<file path="config.mk">
export PLATFORM = ihp-sg13g2
export DESIGN_NAME = mem_io_router
export DESIGN_NICKNAME = d
export VERILOG_FILES = /design/src/rtl/mem_map_pkg.sv /design/src/rtl/sync_fifo.sv /design/src/rtl/mem_io_router.sv
export SDC_FILE = /design/constraint.sdc
export NUM_CORES = 1
export LEC_CHECK = 0
export BUFFER_PORTS_ARGS = -buffer_cell sg13g2_buf_2
export CAP_MARGIN = 20
export CORE_ASPECT_RATIO = 0.75
export CORE_MARGIN = 24
export CORE_UTILIZATION = 40
export DETAILED_ROUTE_END_ITERATION = 10
export PLACE_DENSITY_LB_ADDON = 0.12
export REMOVE_ABC_BUFFERS = 1
export SETUP_SLACK_MARGIN = 0.3
export SYNTH_ARGS = -nofsm -noshare
export SYNTH_HDL_FRONTEND = slang
export SYNTH_HIERARCHICAL = 1
export SYNTH_SLANG_ARGS = --single-unit
export TNS_END_PERCENT = 10
</file>
<file path="constraint.sdc">
create_clock -name clk -period 5.1 [get_ports clk]
set_clock_uncertainty 0.15 [all_clocks]
set_input_delay 0.255 -clock clk [delete_from_list [all_inputs] [get_ports clk]]
set_output_delay 0.255 -clock clk [all_outputs]
set_load 0.02 [all_outputs]
</file>
<file path="src/rtl/mem_map_pkg.sv">
// Shared address-map definitions for the data-side router: region codes,
// register offsets inside the 16-byte IO window and STATUS bit positions.
package mem_map_pkg;

  typedef enum logic [1:0] {
    REG_DMEM,
    REG_FB,
    REG_IO,
    REG_NONE
  } region_t;

  localparam logic [3:0] OFF_MODE   = 4'h0;
  localparam logic [3:0] OFF_STATUS = 4'h4;
  localparam logic [3:0] OFF_CLR    = 4'h8;
  localparam logic [3:0] OFF_COUNT  = 4'hC;

  localparam int ST_PEND   = 0;
  localparam int ST_EMPTY  = 1;
  localparam int ST_FULL   = 2;
  localparam int ST_ERR    = 3;
  localparam int ST_CNT_LO = 8;

endpackage

</file>
<file path="src/rtl/sync_fifo.sv">
// Synchronous FIFO, registered storage; head visible combinationally (zero when empty).
// Push is ignored while full and pop while empty; no full-cycle bypass.
module sync_fifo #(
  parameter int WIDTH = 8,
  parameter int DEPTH = 4
) (
  input  logic                   clk,
  input  logic                   reset,
  input  logic                   push,
  input  logic [WIDTH-1:0]       push_dat,
  input  logic                   pop,
  output logic [WIDTH-1:0]       pop_dat,
  output logic                   full,
  output logic                   empty,
  output logic [$clog2(DEPTH):0] count
);

  localparam int AW = $clog2(DEPTH);

  logic [AW:0]      r_wr_ptr;
  logic [AW:0]      r_rd_ptr;
  logic [WIDTH-1:0] r_mem [DEPTH];
  logic             w_push;
  logic             w_pop;

  // Extra pointer MSB distinguishes full from empty when the indices match.
  assign empty  = (r_wr_ptr == r_rd_ptr);
  assign full   = (r_wr_ptr[AW] != r_rd_ptr[AW]) &&
                  (r_wr_ptr[AW-1:0] == r_rd_ptr[AW-1:0]);
  assign count  = r_wr_ptr - r_rd_ptr;
  assign w_push = push && !full;
  assign w_pop  = pop && !empty;
  assign pop_dat = empty ? '0 : r_mem[r_rd_ptr[AW-1:0]];

  always_ff @(posedge clk or negedge reset) begin
    if (!reset) begin
      r_wr_ptr <= '0;
      r_rd_ptr <= '0;
    end else begin
      if (w_push) r_wr_ptr <= r_wr_ptr + 1'b1;
      if (w_pop)  r_rd_ptr <= r_rd_ptr + 1'b1;
    end
  end

  always_ff @(posedge clk) begin
    if (w_push) r_mem[r_wr_ptr[AW-1:0]] <= push_dat;
  end

endmodule

</file>
<file path="src/rtl/mem_io_router.sv">
// Data-side router: core accesses go to dmem (passthrough), framebuffer (posted FIFO)
// or control regs; stalls the core only on a framebuffer store into a full FIFO.
module mem_io_router
  import mem_map_pkg::*;
#(
  parameter int          DATA_W     = 32,
  parameter logic [31:0] FB_BASE    = 32'h1000,
  parameter int          FB_WORDS   = 1024,
  parameter logic [31:0] IO_BASE    = 32'h2000,
  parameter int          WBUF_DEPTH = 4,
  parameter int          MODE_W     = 4
) (
  input  logic                        clk,
  input  logic                        reset,
  input  logic [31:0]                 cpu_addr,
  input  logic [DATA_W-1:0]           cpu_wdata,
  input  logic                        cpu_we,
  output logic [DATA_W-1:0]           cpu_rdata,
  output logic                        cpu_stall,
  output logic [31:0]                 dmem_addr,
  output logic                        dmem_we,
  output logic [DATA_W-1:0]           dmem_wdata,
  input  logic [DATA_W-1:0]           dmem_rdata,
  output logic [$clog2(FB_WORDS)-1:0] fb_addr,
  output logic [DATA_W-1:0]           fb_wdata,
  output logic                        fb_we,
  input  logic                        fb_ready,
  input  logic                        btn_async,
  output logic [MODE_W-1:0]           vga_mode
);

  localparam int          FBA_W  = $clog2(FB_WORDS);
  localparam int          CNT_W  = $clog2(WBUF_DEPTH) + 1;
  localparam logic [31:0] FB_END = FB_BASE + 32'(4 * FB_WORDS);
  localparam logic [31:0] IO_END = IO_BASE + 32'd16;

  region_t               w_region;
  logic [3:0]            w_io_off;
  logic [FBA_W-1:0]      w_fb_idx;
  logic                  w_fb_wr;
  logic                  w_mode_wr;
  logic                  w_clr_wr;
  logic                  w_btn_rise;
  logic                  w_full;
  logic                  w_empty;
  logic [CNT_W-1:0]      w_count;
  logic [DATA_W-1:0]     w_status;

  logic                  r_btn_s1;
  logic                  r_btn_s2;
  logic                  r_btn_s3;
  logic                  r_pend;
  logic                  r_err;
  logic [7:0]            r_press_cnt;
  logic [MODE_W-1:0]     r_mode;

  always_comb begin
    w_region = REG_NONE;
    if (cpu_addr < FB_BASE)                           w_region = REG_DMEM;
    else if (cpu_addr < FB_END)                       w_region = REG_FB;
    else if (cpu_addr >= IO_BASE && cpu_addr < IO_END) w_region = REG_IO;
  end

  assign w_io_off  = 4'(cpu_addr - IO_BASE);
  assign w_fb_idx  = FBA_W'((cpu_addr - FB_BASE) >> 2);
  assign w_fb_wr   = cpu_we && (w_region == REG_FB);
  assign w_mode_wr = cpu_we && (w_region == REG_IO) && (w_io_off == OFF_MODE);
  assign w_clr_wr  = cpu_we && (w_region == REG_IO) && (w_io_off == OFF_CLR);

  assign dmem_addr  = cpu_addr;
  assign dmem_wdata = cpu_wdata;
  assign dmem_we    = cpu_we && (w_region == REG_DMEM);
  assign cpu_stall  = w_fb_wr && w_full;
  assign fb_we      = !w_empty;
  assign vga_mode   = r_mode;

  sync_fifo #(
    .WIDTH (FBA_W + DATA_W),
    .DEPTH (WBUF_DEPTH)
  ) u_wbuf (
    .clk      (clk),
    .reset    (reset),
    .push     (w_fb_wr),
    .push_dat ({w_fb_idx, cpu_wdata}),
    .pop      (fb_we && fb_ready),
    .pop_dat  ({fb_addr, fb_wdata}),
    .full     (w_full),
    .empty    (w_empty),
    .count    (w_count)
  );

  assign w_btn_rise = r_btn_s2 && !r_btn_s3;

  // Sticky flags: a set and a clear landing in the same cycle resolve to set.
  always_ff @(posedge clk or negedge reset) begin
    if (!reset) begin
      r_btn_s1    <= 1'b0;
      r_btn_s2    <= 1'b0;
      r_btn_s3    <= 1'b0;
      r_pend      <= 1'b0;
      r_err       <= 1'b0;
      r_press_cnt <= '0;
      r_mode      <= '0;
    end else begin
      r_btn_s1 <= btn_async;
      r_btn_s2 <= r_btn_s1;
      r_btn_s3 <= r_btn_s2;
      if (w_btn_rise) begin
        r_pend      <= 1'b1;
        r_press_cnt <= r_press_cnt + 8'd1;
      end else if (w_clr_wr && cpu_wdata[ST_PEND]) begin
        r_pend <= 1'b0;
      end
      if (w_region == REG_NONE)                   r_err <= 1'b1;
      else if (w_clr_wr && cpu_wdata[ST_ERR])     r_err <= 1'b0;
      if (w_mode_wr) r_mode <= cpu_wdata[MODE_W-1:0];
    end
  end

  always_comb begin
    w_status                    = '0;
    w_status[ST_PEND]           = r_pend;
    w_status[ST_EMPTY]          = w_empty;
    w_status[ST_FULL]           = w_full;
    w_status[ST_ERR]            = r_err;
    w_status[ST_CNT_LO +: 8]    = r_press_cnt;
  end

  always_comb begin
    cpu_rdata = '0;
    case (w_region)
      REG_DMEM: cpu_rdata = dmem_rdata;
      REG_IO: begin
        case (w_io_off)
          OFF_MODE:   cpu_rdata = DATA_W'(r_mode);
          OFF_STATUS: cpu_rdata = w_status;
          OFF_COUNT:  cpu_rdata = DATA_W'(w_count);
          default:    cpu_rdata = '0;
        endcase
      end
      default:  cpu_rdata = '0;
    endcase
  end

endmodule

</file>
==> impl_metrics.toml <==
[layout]
fillers = 2319
final_cell_area_mm2 = 0.0221
nNetsFinal = 1262
multi_input_area_mm2 = 0.00658
post-route-util_pct = 51.6
area_growth_pct = 26.6
drive_gt1_share_pct = 28.7
n_antenna_cell = 0
final_common_cell = "buf_2"
layout_common_cells = "buf_2, dfrbpq_1, tiehi"
instances_no_fill = 1160
seq_area_mm2 = 0.00936

[power_and_ir_drop]
cellPowerDensity_mw_per_mm2 = 191
peakVddDrop_mv = 2.88
power.leakage_nw = 1450
total_power_mw = 4.22

[floorplan]
core_region_area_mm2 = 0.0428
initial_core_util_pct = 40.7
die_area_mm2 = 0.0662
ios = 246
num_rows = 47
num_tap_cells = 0
die_w_um = 289
die_h_um = 229

[critical_path]
crit_top_cell = "buf_1"
arrival_ps = 2220
crit_path_end_kind = "output port"
slowest_delay_ps = 440
cp_num_buf_inv = 4
worst-path-max-fanout = 8
crit_slowest_cell = "buf_1"
crit_family = "buffers and inverters"
start_kind = "register"
critPathKind = "register to output port"
critical_path_required_ps = 4700
path_cells = "buf_1, buf_1, buf_1, mux4_1, and2_1, buf_2"

[routing]
drt_iter0_drc = 240
drt_first_pass_iters = 4
wirelength_um = 35200
wl_per_cell_um = 30.4
drtAntennaViolNets = 0
via_per_inst = 5.31
drc = 0
num_vias = 6162

[clock_tree]
clock_sinks = 191
ctsHtreeMaxLevel = 5
cts.path.max_buffers = 3
clk-insertion-delay-late_ps = 370
clkTransAtPathRegs_ps = 30
cts_buffers = 49
root_buffer = "buf_8"
cts_tree = "done"
ctsResizeCount = 0

[synthesis]
ys_ff_latch = 191
synthDistinctLibCells = 32
synth_warnings = 4
syn_inst = 707
synth-seq-area-share_pct = 53.7
syn_avg_cell_area_um2 = 24.7
synth_area_mm2 = 0.0174

[timing]
rsz0062_at_grt = "false"
min_period_over_period_pct = 51.4
finalHoldViolCount = 0
drv_fanout = 1
maxSlewHeadroom_pct = 79.9
slew_viol_final = 0
tightest_slew_ps = 504
tns_ps = 0
whs_ps = 43.8
period_minus_slack_ps = 2620
layout_setup_ws_ps = 2480
finalSetupViolCount = 0
max_clock_freq_ghz = 0.381

[global_routing]
grt_pass1_vias = 7089
antenna_found_initial = 0
use_metal4_pct = 0
grt_pass1_wl_um = 52000
gr-usage-metal3_pct = 11.6
busiest_layer = "Metal2"
grt_max_degree = 17
grtUsagemetal2_pct = 16.3
grt_overflow = 0
grtUsageTotal_pct = 6.87

[placed_design]
placed_area_mm2 = 0.0199
dpl.hpwl_um = 27500
port_buffers = 245
gp_congestion = 0.534
placedCellCount = 1067
dp_slack_ps = 2120

[min_path]
min_path_type = "register to register"

[status]
violations = "max-fanout violations"
outcome = "complete, but fails checks"

[job]
max-cap-violations = 0
cell families after synthesis:
logic type	share of synthesized area [%]
compound gates	0.914
xor+xnor	1.50
buf+inv	8.57
flops	53.7
mux	27.7
other cells	0.0416
simple gates	7.59
synth_stat cells, drive strengths merged:
library cell	instances	share of area [%]
dfrbpq	191	54
mux2	175	19
buf	107	8.1
and2	65	3.4
mux4	42	9.2
nand2	26	1.1
inv	15	0.47
nand3	14	0.73
xnor2	14	1.2
nor2	10	0.44
nor4	8	0.75
a22oi	7	0.44
nand4	5	0.31
nor3	5	0.30
xor2	4	0.33
a21o	3	0.22
a21oi	3	0.16
nand2b	3	0.16
nor2b	3	0.16
o21ai	2	0.10
or4	2	0.17
nand3b	1	0.073
or2	1	0.052
tiehi	1	0.042
final cells by class:
class                      instances  area share, %
clock buffer                      49           6.81
clock inverter                     1         0.0247
inverter                          15          0.370
multi-input combinational        393           29.8
sequential                       191           42.4
tie                              168           5.52
timing repair buffer             343           15.1
power breakdown:
group / total [mW] / switching (mW) / internal (mW)
clock: 1.39 / 0.460 / 0.931
sequential: 2.09 / 0.0228 / 2.07
combinational: 0.730 / 0.277 / 0.452
total: 4.22 / 0.760 / 3.45
state kept, by name, summed over array words and instances (netlist names):
signal / flops
r_btn_s1: 1
r_btn_s2: 1
r_btn_s3: 1
r_err: 1
r_pend: 1
r_press_cnt: 8
u_wbuf/r_mem: 168
u_wbuf/r_rd_ptr: 3
u_wbuf/r_wr_ptr: 3
vga_mode: 4
what timing repair did:
action | 4_1_cts | 5_1_grt
hold buffers | 43 | 0
hold endpoints to repair | 168 | 0
setup buffers | 0 | 0
layer usage:
layer	vias up	routed length, um	part of all wire (%)
Metal5	-	0	0
Metal4	0	327	0.93
Metal3	27	16000	45
Metal2	2775	18900	54
Metal1	3360	-	-
path summary, 6_finish.rpt:
| path | start | end | slack [ps] | depth (start not counted) |
|---|---|---|---|---|
| worst min register to register | r_btn_s1$_DFF_PN0_ | r_btn_s2$_DFF_PN0_ | 40 | 0 |
| min in group asynchronous | reset | r_press_cnt[2]$_DFFE_PN0P_ | 320 | 2 |
| max in group asynchronous | reset | r_press_cnt[6]$_DFFE_PN0P_ | 3980 | 4 |
| worst max-delay path | u_wbuf/r_rd_ptr[0]$_DFFE_PN0P_ | fb_addr[0] | 2480 | 6 |
| worst max register to register | u_wbuf/r_wr_ptr[2]$_DFFE_PN0P_ | u_wbuf/r_mem[2][39]$_DFFE_PP_ | 2970 | 6 |
| worst min-delay path | r_btn_s1$_DFF_PN0_ | r_btn_s2$_DFF_PN0_ | 40 | 0 |
Note: power is estimated with default switching activity, not from simulation.
